--- config.mk ---
export PLATFORM = asap7
export DESIGN_NAME = ws2812b_rx
export DESIGN_NICKNAME = d
export VERILOG_FILES = /design/src/rtl/ws2812b_rx.sv
export SDC_FILE = /design/constraint.sdc
export NUM_CORES = 1
export LEC_CHECK = 0
export ABC_AREA = 1
export BUFFER_PORTS_ARGS = -buffer_cell BUFx4_ASAP7_75t_R
export CORE_ASPECT_RATIO = 0.5
export CORE_MARGIN = 2
export CORE_UTILIZATION = 44
export CORNER = TC
export CTS_BUF_LIST = BUFx4_ASAP7_75t_R BUFx8_ASAP7_75t_R
export DETAILED_ROUTE_END_ITERATION = 10
export GPL_TIMING_DRIVEN = 0
export PLACE_DENSITY = 0.63
export SYNTH_ARGS = -nofsm -noshare
export SYNTH_HDL_FRONTEND = slang
export SYNTH_SLANG_ARGS = --single-unit
--- constraint.sdc ---
# times in ps, capacitances in fF
create_clock -name clk -period 360 [get_ports clk]
set_clock_uncertainty 10 [all_clocks]
set_input_delay 72 -clock clk [delete_from_list [all_inputs] [get_ports clk]]
set_output_delay 72 -clock clk [all_outputs]
set_load 2 [all_outputs]
--- src/rtl/ws2812b_rx.sv ---
// WS2812B single-wire receiver: measures high widths to recover GRB pixel words
// and detects the long low that latches a frame.
module ws2812b_rx #(
  parameter int BIT_THRESH   = 8,
  parameter int MIN_HIGH     = 2,
  parameter int MAX_HIGH     = 20,
  parameter int RESET_CYCLES = 600,
  parameter int NUM_PIXELS   = 64,
  parameter int ADDR_W       = 6
) (
  input  logic              clk,
  input  logic              rst_n,
  input  logic              din,
  output logic [23:0]       o_pixel,
  output logic              o_pixel_valid,
  output logic [ADDR_W-1:0] o_pixel_index,
  output logic              o_frame_done,
  output logic [ADDR_W:0]   o_frame_count,
  output logic              o_error
);

  localparam int WCW = $clog2(RESET_CYCLES + 1);
  localparam logic [WCW-1:0]  W_RESET  = WCW'(RESET_CYCLES);
  localparam logic [WCW-1:0]  W_LATCH  = WCW'(RESET_CYCLES - 1);
  localparam logic [WCW-1:0]  W_THRESH = WCW'(BIT_THRESH);
  localparam logic [WCW-1:0]  W_MIN    = WCW'(MIN_HIGH);
  localparam logic [WCW-1:0]  W_MAX    = WCW'(MAX_HIGH);
  localparam logic [ADDR_W:0] PIX_MAX  = (ADDR_W + 1)'(NUM_PIXELS);

  typedef enum logic [1:0] {
    WAIT_LATCH,
    IDLE,
    HIGH,
    LOW
  } state_t;

  state_t         state;
  logic           din_meta;
  logic           din_s;
  logic           din_d;
  logic           rise;
  logic           fall;
  logic           line_quiet;
  logic           bit_val;
  logic [WCW-1:0] width;
  logic [22:0]    shift;
  logic [4:0]     bit_cnt;
  logic [ADDR_W:0] pix_cnt;

  always_ff @(posedge clk or negedge rst_n) begin
    if (!rst_n) begin
      din_meta <= 1'b0;
      din_s    <= 1'b0;
      din_d    <= 1'b0;
    end else begin
      din_meta <= din;
      din_s    <= din_meta;
      din_d    <= din_s;
    end
  end

  assign rise       = din_s & ~din_d;
  assign fall       = ~din_s & din_d;
  assign line_quiet = ~din_s & ~din_d;
  assign bit_val    = (width >= W_THRESH);

  // The edge cycle is already the first cycle of the new level, so restart at 1;
  // at a fall, width then equals the number of high cycles just seen.
  always_ff @(posedge clk or negedge rst_n) begin
    if (!rst_n) begin
      width <= '0;
    end else if (rise || fall) begin
      width <= WCW'(1);
    end else if (width != W_RESET) begin
      width <= width + 1'b1;
    end
  end

  always_ff @(posedge clk or negedge rst_n) begin
    if (!rst_n) begin
      state         <= WAIT_LATCH;
      shift         <= '0;
      bit_cnt       <= '0;
      pix_cnt       <= '0;
      o_pixel       <= '0;
      o_pixel_valid <= 1'b0;
      o_pixel_index <= '0;
      o_frame_done  <= 1'b0;
      o_frame_count <= '0;
      o_error       <= 1'b0;
    end else begin
      o_pixel_valid <= 1'b0;
      o_frame_done  <= 1'b0;
      o_error       <= 1'b0;
      case (state)
        WAIT_LATCH: begin
          if (line_quiet && width >= W_LATCH) begin
            state <= IDLE;
          end
        end
        IDLE: begin
          if (rise) begin
            state <= HIGH;
          end
        end
        HIGH: begin
          if (width >= W_MAX || (fall && width < W_MIN)) begin
            o_error <= 1'b1;
            bit_cnt <= '0;
            pix_cnt <= '0;
            state   <= WAIT_LATCH;
          end else if (fall) begin
            shift <= {shift[21:0], bit_val};
            state <= LOW;
            if (bit_cnt == 5'd23) begin
              bit_cnt <= '0;
              // A pixel past the end of the frame is flagged and dropped, but the stream is still decoded.
              if (pix_cnt == PIX_MAX) begin
                o_error <= 1'b1;
              end else begin
                o_pixel       <= {shift, bit_val};
                o_pixel_index <= pix_cnt[ADDR_W-1:0];
                o_pixel_valid <= 1'b1;
                pix_cnt       <= pix_cnt + 1'b1;
              end
            end else begin
              bit_cnt <= bit_cnt + 5'd1;
            end
          end
        end
        LOW: begin
          if (rise) begin
            state <= HIGH;
          end else if (width >= W_LATCH) begin
            o_frame_done  <= 1'b1;
            o_frame_count <= pix_cnt;
            o_error       <= (bit_cnt != 5'd0);
            bit_cnt       <= '0;
            pix_cnt       <= '0;
            state         <= IDLE;
          end
        end
        default: state <= WAIT_LATCH;
      endcase
    end
  end

endmodule

Word-level counts from Yosys, hierarchy flattened
Index checks and enable logic that the tools add are counted.
W data, S select, Z words.

storage, ports and cells
  bits in registers = 90
  input bits = 3
  output and inout port bits = 40
  logic and storage cells = 94

operators by class
  add/subtract/negate cells = 3
  magnitude comparators = 4
  equality and inequality tests = 14
  mux-type cells = 37
  bitwise logic cells = 8
  reductions and logical operators = 14

operators with widths
  operator                 count
  $mux W7                  6
  $mux W5                  5
  $mux W10                 2
  $mux W1                  14
  $pmux W7 S2              1
  $mux W2                  6
  $ne A3 B3 Y1 const B     4
  $add A10 B1 Y10 const B  1
  $ge A10 B10 Y1 const B   1
  $ge A10 B4 Y1 const B    1
  $ge A10 B5 Y1 const B    1
  $lt A10 B2 Y1 const B    1
  $ne A10 B10 Y1 const B   1
  $pmux W5 S2              1
  $ne A2 B2 Y1 const B     4
  $pmux W2 S4              1
  $reduce_and A4 Y1        2
  $add A7 B1 Y7 const B    1
  $eq A7 B7 Y1 const B     1
  $reduce_and A3 Y1        2
  $reduce_and A6 Y1        1
  $add A5 B1 Y5 const B    1
  $eq A5 B5 Y1 const B     1
  $not A1 Y1               5
  10 further kinds         16

Depth between registers and ports, before layout
Gate-level depths: netlist of run 1.

  depth after elaboration = 6
  mapped depth = 11
  gate-level depth less buffers = 10

Worst setup path after synthesis of run 1
OpenSTA, ideal clock, no wires.

  kind = register to register
  start = reg width[4]
  end = reg o_pixel[10]
  library setup time = 28.6 ps
  data arrival time = 301.4 ps
  required time = 321.4 ps
  path slack = 20.0 ps
  cell stages (with the launch flop) = 11
  path buffers = 1
  clock period less this slack = 340.0 ps
  cell sequence = DFFASRHQNx1 INVx2 NAND2x2 NOR2x2 NOR2x2 NAND3x2 NOR2x2 NAND2x2 BUFx12f NAND2x2 OAI21x1

between the ends
  cells in the longest elaborated chain, start to end = 5
  elaborated cells on any way between the ends = 6
  those cells by class = order compare: 2; bitwise: 1; reduce/logical: 3

ends and longest elaborated chain
  what                             line  source
  start: declaration               45    logic [WCW-1:0] width;
  start signal: assignment         75    width <= width + 1'b1;
  $lt A10 B2 Y1                    107   if (width >= W_MAX || (fall && width < W_MIN)) begin
  $logic_and A1 B1 Y1              107
  $logic_or A1 B1 Y1 (*)           107
  $not A1 Y1 (no line) (*)         --
  $reduce_and A5 Y1 (no line) (*)  --
  end signal: assignment           121   o_pixel <= {shift, bit_val};
  end: declaration                 14    output logic [23:0] o_pixel,

Mark *: on every way between the ends. The rest lies on a longest branch, timed or not.
A chain may end at the register's enable or synchronous reset.

Worst setup path after layout of run 1
  start = reg bit_cnt[0]
  end = reg o_pixel[19]

between the ends
  cells in the longest elaborated chain, start to end = 2

ends and longest elaborated chain
  what                         line  source
  start: declaration           47    logic [4:0] bit_cnt;
  start signal: assignment     127   bit_cnt <= bit_cnt + 5'd1;
  $eq A5 B5 Y1                 115   if (bit_cnt == 5'd23) begin
  $reduce_and A5 Y1 (no line)  --

No other way between the ends.

==> results.md, run 1 <==
- Outcome: finished clean
- M3 Use GR: 10.6%
- Fill cells: 861
- Max_slew headroom: under 10%
- CTS tree: built
- PwrDens: 4550 nW/um2
- Critical Path Max Stage Delay: 81 ps
- Final Util: 54.5%
- Global-route wire length before repair: slightly below 2000 um
- WP buf/inv: 2
- GR peak layer: M2
- Max VDD drop: 1.75 mV
- Max stage delay cell, worst path: DFFASRHQNx1
- Register cell area after layout: roughly 34 um2
- Std cell rows: 32
- Grt M4 use: 1.92%
- Static leakage: 71.8 nW
- Port buffer count: 42
- Nets: roughly 630
- Slew Viols, Final: 0
- All-Layer GR Usage: 5.31%
- Worst slew pin tran: between 300 and 400 ps
- Worst Hold Class: primary input to register
- FF+latch count, synth: 90
- CP endpoint kind: register
- Fin crit period: 349 ps
- Crit Path Category: register to register
- Root buffer cell: BUFx4
- Vias in the first global route: 4055
- Routed wire length: 1190 um
- Synth cell types: 28
- H-tree lvl count: 3
- Initial Util: 46.1%
- Synthesized area: slightly above 70 um2
- Worst Path Arrival: between 300 and 400 ps
- Pwr Total: 0.385 mW
- Final period utilization: 97.1%
- Later-pin clock latency in the skew report: 67 ps
- Sequential fraction of the synthesis area: a little under half
- Highest-count cells in the layout ignoring fill and taps: DFFASRHQNx1, TIEHIx1, INVx1, OAI21x1, BUFx4
- Post-detailed-route count of antenna-violating nets: 0
- Area of the multi-input gates: between 30 and 40 um2
- Max FO, Critical Path: 10
- Vias: 4387
- WL/cell: 1.72 um
- Final hold viol count: 0
- First-pass detailed-route iteration total: 4
- N_diodes: 0
- Crit start category: register
- Setup Viol. Count Final: 0
- Share of cells above drive strength 1: 24.8%
- Syn Area/Cell: 0.151 um2
- Area grow syn2layout: 18.3%
- Worst path cell trace: NOR2x1, AND2x2, NAND2x1, NOR2x1, NAND2x1, INVx1, NAND2x2, BUFx12f, NAND2x2, OAI21x1
- CTS clk-pin slew, worst paths: 31 ps
- Overflow after GRT: 0
- Die height: around 13 um
- Crit-path leading delay family: simple AND/OR/NAND/NOR gates
- Die Area: 287 um2
- CP Data Required Time: ~400 ps
- Sink Count: 90
- Die X: approximately 22 um
- Post-place setup slack: -13.1 ps
- RePlAce Congestion: 0.537
- Dpl hpwl: slightly below 900 um
- Fmax: 2860 MHz
- Detailed-route vias per instance: around 6.3
- Yosys warns: 1
- Max cap viols: 0
- Post-detailed-route DRC marker count: 0
- Core area: 155 um2
- Grt M2 use: 12.3%
- TritonCTS Buffers: 9
- 1st-iter DRT viols: 93
- Mapped Cells: 473
- Final worst slack: 10.5 ps
- Total I/O pin count: 43
- Clock Path Buffers: 2
- Largest net degree at the start of global routing: about 90
==> kinds of logic (layout without fill, tap and decap cells) <==
group | count (synthesis) | after routing | synth area share (%)
DFF | 90 | 90 | 47.6
other | 1 | 90 | 0.0611
buffers and inverters | 101 | 169 | 8.45
and+or+nand+nor | 150 | 150 | 23.7
AOI/OAI and AO/OA | 124 | 124 | 18.6
xor gates and xnor gates | 7 | 7 | 1.57
==> registers in the layout, summed over array words and instances, names as in the netlist, 2 cells and up <==
register	flops
bit_cnt	5
o_pixel	24
width	10
pix_cnt	7
state	2
o_pixel_index	6
shift	23
o_frame_count	7
==> metrics by stage <==
stage	hold slack, ps	setup TNS, ps	instance area, um2	cells
finish	15.0	0	84.7	694
global route	10.7	-1.69	84.7	694
CTS	12.2	0	84.1	687
detailed placement	38.1	-301	81.7	668
global placement	37.2	-212	81.7	668
floorplan	36.6	0	75.5	562
==> what timing repair did <==
action | 4_1_cts | 5_1_grt
gates cloned | 0 | 0
gates resized for setup | 0 | 0
pin swaps | 0 | 2
hold buffers | 1 | 0
endpoints found under the setup margin | 29 | 33
endpoints found under the hold margin | 1 | 0
setup buffers | 2 | 7
==> routing by layer <==
layer / part of all wire, % / up-vias / routed length (um)
M1: - / 1703 / -
M2: 43 / 2488 / 508
M3: 50 / 153 / 592
M4: 5.9 / 43 / 70
M5: 1.8 / 0 / 21
M6: 0 / 0 / 0
M7: 0 / - / 0
==> synth_stat cells, drive strengths merged <==
cell / instances / area (um2)
AND2: 11 / 0.962
AND3: 14 / 1.22
AND4: 3 / 0.306
AO21: 36 / 3.15
AOI21: 13 / 1.52
BUF: 17 / 2.29
DFFASRHQN: 90 / 34.1
INV: 84 / 3.76
NAND2: 60 / 7.29
NAND3: 14 / 2.38
NOR2: 38 / 3.67
NOR3: 3 / 0.481
OA21: 6 / 0.612
OAI21: 69 / 8.05
OR3: 5 / 0.437
OR4: 2 / 0.204
TIEHI: 1 / 0.0437
XNOR2: 1 / 0.160
XOR2: 6 / 0.962
==> final timing paths <==
check	slack, ps	to	cells after the start	start
max in group asynchronous	229	shift[20]	1	rst_n
worst max register to register	11	o_pixel[19]	10	bit_cnt[0]
worst min-delay path	15	din_meta	2	din
worst min register to register	33	din_s	1	din_meta
min in group asynchronous	20	o_frame_count[5]	1	rst_n
worst max-delay path	11	o_pixel[19]	10	bit_cnt[0]
==> area by class of cell <==
type | instances | share of cell area [%]
tie cells | 90 | 4.65
multi-input cells | 281 | 37.1
flip-flops and latches | 90 | 40.3
inverters | 84 | 4.44
repair buffers | 52 | 6.08
plain buffers | 17 | 2.70
clock inverters | 6 | 1.29
well taps | 64 | 2.20
clock buffers | 10 | 1.29
==> where the power goes <==
part	leakage [nW]	total (mW)	switching, mW	internal (mW)
sequential	12.8	0.168	0.00316	0.165
combinational	56.8	0.0337	0.0260	0.00764
clock	2.19	0.183	0.117	0.0665
total	71.8	0.385	0.146	0.239
==> worst reg2reg max path, delay by kind of cell (launching register included) <==
| kind | cells | stage delay (ps) |
|---|---|---|
| simple gates | 7 | 175 |
| flops | 1 | 81 |
| buf+inv | 2 | 57 |
| compound gates | 1 | 8 |
No activity file was read; power rests on OpenSTA's default activity.
==> run 2, diff against run 1 <==
Settings changed: CORE_MARGIN 2 to 1, CORE_UTILIZATION 44 to 55, PLACE_DENSITY 0.63 to 0.76.
==> run 2 against run 1 <==
  * Die area fell by 36%
  * Sequential power is essentially flat
  * Highest routed layer unchanged
  * Critical path type unchanged
  * First-iteration DRC count is 47% higher
  * Sequential share of layout area is 0.069 points higher
  * Count of clock-buffer cells in the layout shrank 1
  * Via count shrank 1.7%
  * Global-route usage rose by 2.5 points
  * Cell count fell by 0.58%
==> results.md, run 2 (synthesized netlist as in run 1, its figures left out) <==
- Largest regs: o_pixel: 24 flops, shift: 23 flops, width: 10 flops
- Initial Util: 56.8%
- WL M2: ~400 um
- Worst Path Arrival: 386 ps
- RR Startpoint: state[0]
- Biggest register: o_pixel
- Final period utilization: 97.1%
- Fin crit period: 349 ps
- Largest net degree at the start of global routing: 91
- Crit-path leading delay family: simple AND/OR/NAND/NOR gates
- Unrepaired setup endpoints after global routing: false
- 1st-iter DRT viols: 137
- Die Area: roughly 180 um2
- Final hold viol count: 0
- Highest-count cells in the layout ignoring fill and taps: DFFASRHQNx1, TIEHIx1, INVx1, OAI21x1, BUFx4
- Overflow after GRT: 0
- Dpl hpwl: 801 um
- Max FO, Critical Path: 10
- CP Data Required Time: approximately 400 ps
- Detailed-route vias per instance: 6.25
- Setup Viol. Count Final: 0
- CP Launch Point: state[0]
- Crit start category: register
- Clock Path Buffers: 2
- Max_slew headroom: between 20 and 25%
- Area grow syn2layout: 18.1%
- Fmax: 2860 MHz
- Worst slew pin tran: ~250 ps
- Nets: 630
- Hold Path Origin: din
- Max VDD drop: 2.01 mV
- Post-detailed-route count of antenna-violating nets: 0
- Later-pin clock latency in the skew report: 67 ps
- All-Layer GR Usage: around 7.8%
- Switching share of power: 38.4%
- Die height: between 10 and 15 um
- Outcome: finished clean
- RePlAce Congestion: 0.569
- Placed Area: 81.5 um2
- Slew Viols, Final: 0
- CTS clk-pin slew, worst paths: between 20 and 30 ps
- Port buffer count: 42
- Die X: 18.1 um
- Core area: 126 um2
- Max stage delay cell, worst path: DFFASRHQNx1
- PwrDens: 4440 nW/um2
- H-tree lvl count: 3
- Share of cells above drive strength 1: roughly a quarter
- Global-route wire length before repair: 1850 um
- Post-detailed-route DRC marker count: 0
- Sw power: 0.144 mW
- WL M4: 71 um
- Vias in the first global route: 4154
- Sequential power share: 44.9%
- Critical Path Max Stage Delay: 77 ps
- Design area: between 80 and 90 um2
- Max reg flops: 24
- Vias: 4311
- CTS tree: built
- Std cell rows: 29
- Root buffer cell: BUFx4
- Max cap viols: 0
- First-pass detailed-route iteration total: 4
- Clock network power share: 46.1%
- Worst path cell trace: INVx1, NOR2x1, NAND3x2, NOR2x2, NAND2x2, BUFx12f, NAND2x2, OAI21x1
- N_diodes: 0
- Routed wire length: 1070 um
- Comb pwr share: 9.0%
- Worst Hold Class: primary input to register
- Sink Count: 90
- WP buf/inv: 2
- Most frequent CP cell: NAND2x2
- TritonCTS Buffers: 9
- Total I/O pin count: 43
- Final Util: between 60 and 70%
- M3 WL post-DR: 570 um
- CP endpoint kind: register
- Pint: 0.231 mW
- Crit Path Category: register to register
- WL/cell: around 1.6 um
- Static leakage: 72.1 nW
## run 2: changes by cell type in the layout (fill, tap and decap cells not counted), sizes merged
cell / delta
BUF: +1
INV: +1
## run 2: what timing repair did
| item | 4_1_cts | 5_1_grt |
|---|---|---|
| setup buffers | 2 | 9 |
| hold endpoints to repair | 1 | 0 |
| pin swaps | 0 | 2 |
| gates resized for setup | 0 | 0 |
| hold buffers | 1 | 0 |
| setup endpoints to repair | 29 | 33 |
## run 2: final cells by class
cell class              count  area [um2]
tie cells                  90        3.94
well taps                  58        1.69
fillers                   675        41.4
clock buffers               9       0.919
repair buffers             54        5.32
multi-input cells         281        31.4
inverters                  84        3.76
plain buffers              17        2.29
clock inverters             7        1.12
flip-flops and latches     90        34.1
## run 2: power by group through the flow
stage          registers (mW)  logic (mW)  clock network (mW)
2_1_floorplan           0.174      0.0252                   0
4_1_cts                 0.169      0.0337               0.176
6_report                0.168      0.0338               0.173
5_1_grt                 0.169      0.0362               0.184
3_3_place_gp            0.174      0.0332                   0
3_5_place_dp            0.174      0.0334                   0
## run 2: through the flow
| step | cells | setup TNS [ps] | worst slack (ps) | hold WS, ps | power (mW) |
|---|---|---|---|---|---|
| 6_report | 690 | 0 | 10.6 | 16.5 | 0.375 |
| 5_1_grt | 690 | 0 | 1.41 | 11.7 | 0.389 |
| 4_1_cts | 681 | 0 | 3.29 | 15.6 | 0.378 |
| 3_5_place_dp | 662 | -118 | -6.18 | 37.4 | 0.208 |
| 3_3_place_gp | 662 | -37.7 | -2.82 | 36.9 | 0.208 |
| 2_1_floorplan | 562 | 0 | 20.0 | 36.6 | 0.199 |
## run 2: worst paths after layout
| kind | cells after the start | slack (ps) | to |
|---|---|---|---|
| setup / recovery | 8 | 11 | o_pixel[21] |
| hold / removal | 2 | 16 | din_meta |
| setup reg to reg | 8 | 11 | o_pixel[21] |
| hold reg to reg | 1 | 36 | din_s |
| max in group asynchronous | 1 | 242 | o_pixel[7] |
| min in group asynchronous | 1 | 22 | width[0] |
## run 2: per-layer routing
| metal | up-vias | part of all wire, % | track usage [%] |
|---|---|---|---|
| M1 | 1707 | - | - |
| M3 | 175 | 53 | 16.6 |
| M5 | 0 | 2.2 | 1.53 |
| M4 | 37 | 6.6 | 2.80 |
| M2 | 2392 | 38 | 16.9 |
| M6 | 0 | 0 | 0 |
| M7 | - | 0 | 0 |
## run 2: worst reg2reg max path, delay by kind of cell, from the launching register on
kind | cells | stage delay, ps
flip-flops | 1 | 77
AO/OA/AOI/OAI | 1 | 9
AND/OR/NAND/NOR | 5 | 164
buffers and inverters | 2 | 71
==> run 3, diff against run 2 <==
Settings changed: CAP_MARGIN from default to 20, CORE_UTILIZATION 55 to 62, PLACE_DENSITY 0.76 to 0.84.
==> run 3 against run 2 <==
  * First-iteration DRC count fell by 39%
  * Power fell by 0.71%
  * Sequential power barely moved
  * Die area fell by 9.6%
  * Maximum frequency rose by 0.29%
  * Final area fell by 0.26%
  * Global-route usage rose by 0.94 points
  * Sequential share of layout area rose by 0.10 points
  * Critical path type unchanged
  * Critical endpoint is now o_pixel[16]
==> results.md, run 3 (synthesized netlist as in run 1, its figures left out) <==
- Final hold viol count: 0
- Post-detailed-route count of antenna-violating nets: 0
- Later-pin clock latency in the skew report: 67 ps
- Dpl hpwl: approximately 820 um
- Max reg flops: 24
- M3 WL post-DR: 585 um
- Max FO, Critical Path: 10
- Placed Area: 81.4 um2
- Unrepaired setup endpoints after global routing: false
- Detailed-route vias per instance: between 6 and 7
- Overflow after GRT: 0
- Largest regs: o_pixel: 24 flops, shift: 23 flops, width: 10 flops
- Post-detailed-route DRC marker count: 0
- Area of the multi-input gates: 31.4 um2
- Static leakage: roughly 72 nW
- Outcome: finished clean
- Global-route wire length before repair: 1860 um
- Setup Viol. Count Final: 0
- Sink Count: 90
- RePlAce Congestion: 0.549
- TritonCTS Buffers: 9
- Initial Util: 65.0%
- Share of cells above drive strength 1: 24.9%
- N_diodes: 0
- Total I/O pin count: 43
- Fill cells: 554
- Routed wire length: approximately 1100 um
- Final Util: around three quarters
- Area grow syn2layout: 17.8%
- Core area: 110 um2
- PwrDens: 4420 nW/um2
- Worst Hold Class: primary input to register
- Clock Path Buffers: 2
- WL/cell: roughly 1.6 um
- Highest-count cells in the layout ignoring fill and taps: DFFASRHQNx1, TIEHIx1, INVx1, OAI21x1, BUFx4
- Fin crit period: 348 ps
- H-tree lvl count: 3
- Final period utilization: 96.8%
- Root buffer cell: BUFx4
- Port buffer count: 42
- First-pass detailed-route iteration total: 2
- CTS tree: built
- Biggest register: o_pixel
- Die height: 9.60 um
- Design area: 84.3 um2
- FF-to-FF setup slack: between 10 and 15 ps
- Setup TNS: 0 ps
- All-Layer GR Usage: 8.71%
- Worst Path Arrival: 387 ps
- Vias in the first global route: between 4k and 5k
- WL M2: 398 um
- Std cell rows: 27
- Fmax: 2870 MHz
- CTS clk-pin slew, worst paths: roughly 29 ps
- 1st-iter DRT viols: 83
- Die X: ~17 um
- Max_slew headroom: between 20 and 30%
- CP Data Required Time: 399 ps
- Max cap viols: 0
- WL M4: 80 um
- Max VDD drop: 1.68 mV
- Crit Path Category: register to register
- Register cell area after layout: 34.1 um2
- Largest net degree at the start of global routing: 91
- Die Area: around 170 um2
- Worst slew pin tran: 232 ps
- Vias: 4455
- Slew Viols, Final: 0
- CTS resizes: 0
- Nets: about 630
- Crit start category: register
- CP endpoint kind: register
-- run 3: path summary, 6_finish.rpt --
| check | start | end | cells past startpoint |
|---|---|---|---|
| setup / recovery | bit_cnt[0] | o_pixel[16] | 10 |
| hold / removal | din | din_meta | 2 |
| setup reg to reg | bit_cnt[0] | o_pixel[16] | 10 |
| hold reg to reg | din_meta | din_s | 1 |
| max in group asynchronous | rst_n | shift[12] | 1 |
| min in group asynchronous | rst_n | width[4] | 1 |
-- run 3: final cells by class --
class / count / share of cell area, %
Timing Repair Buffer: 53 / 6.21
Buffer: 17 / 2.71
Clock buffer: 10 / 1.21
Sequential cell: 90 / 40.4
Clock inverter: 6 / 1.19
Tap cell: 54 / 1.87
Tie cell: 90 / 4.67
Inverter: 84 / 4.46
Multi-Input combinational cell: 281 / 37.2
-- run 3: power breakdown --
| group | switching (mW) | internal [mW] |
|---|---|---|
| logic | 0.0261 | 0.00764 |
| registers | 0.00330 | 0.165 |
| clock network | 0.110 | 0.0601 |
| total | 0.139 | 0.233 |
-- run 3: layer usage --
layer / global-route usage [%] / share of wire [%] / vias to the layer above
M2: 18.8 / 36 / 2489
M5: 2.10 / 2.7 / 0
M6: 0 / 0 / 0
M7: 0 / 0 / -
M3: 18.8 / 54 / 218
M1: - / - / 1705
M4: 2.79 / 7.3 / 43
-- run 3: timing repair --
| item | 4_1_cts | 5_1_grt |
|---|---|---|
| endpoints found under the setup margin | 29 | 35 |
| pin swaps | 0 | 2 |
| setup buffers | 1 | 9 |
| hold buffers | 1 | 0 |
| endpoints found under the hold margin | 1 | 0 |
-- run 3: through the flow --
stage	power [mW]	hold slack, ps	setup slack [ps]	cells
after floorplan	0.199	36.6	20.0	562
after global placement	0.207	37.2	-2.11	658
after detailed placement	0.208	38.3	-8.76	658
after CTS	0.374	15.2	2.70	676
after global routing	0.386	12.1	0.930	685
final	0.372	15.8	11.6	685
-- run 3: critical path: stages, from the launching register on --
cell	delay (ps)
DFFASRHQNx1	79
NOR2x1	29
AND2x2	31
NAND2x1	16
NOR2x1	21
NAND2x1	20
INVx1	24
NAND2x2	38
BUFx12f	33
NAND2x2	12
OAI21x1	8
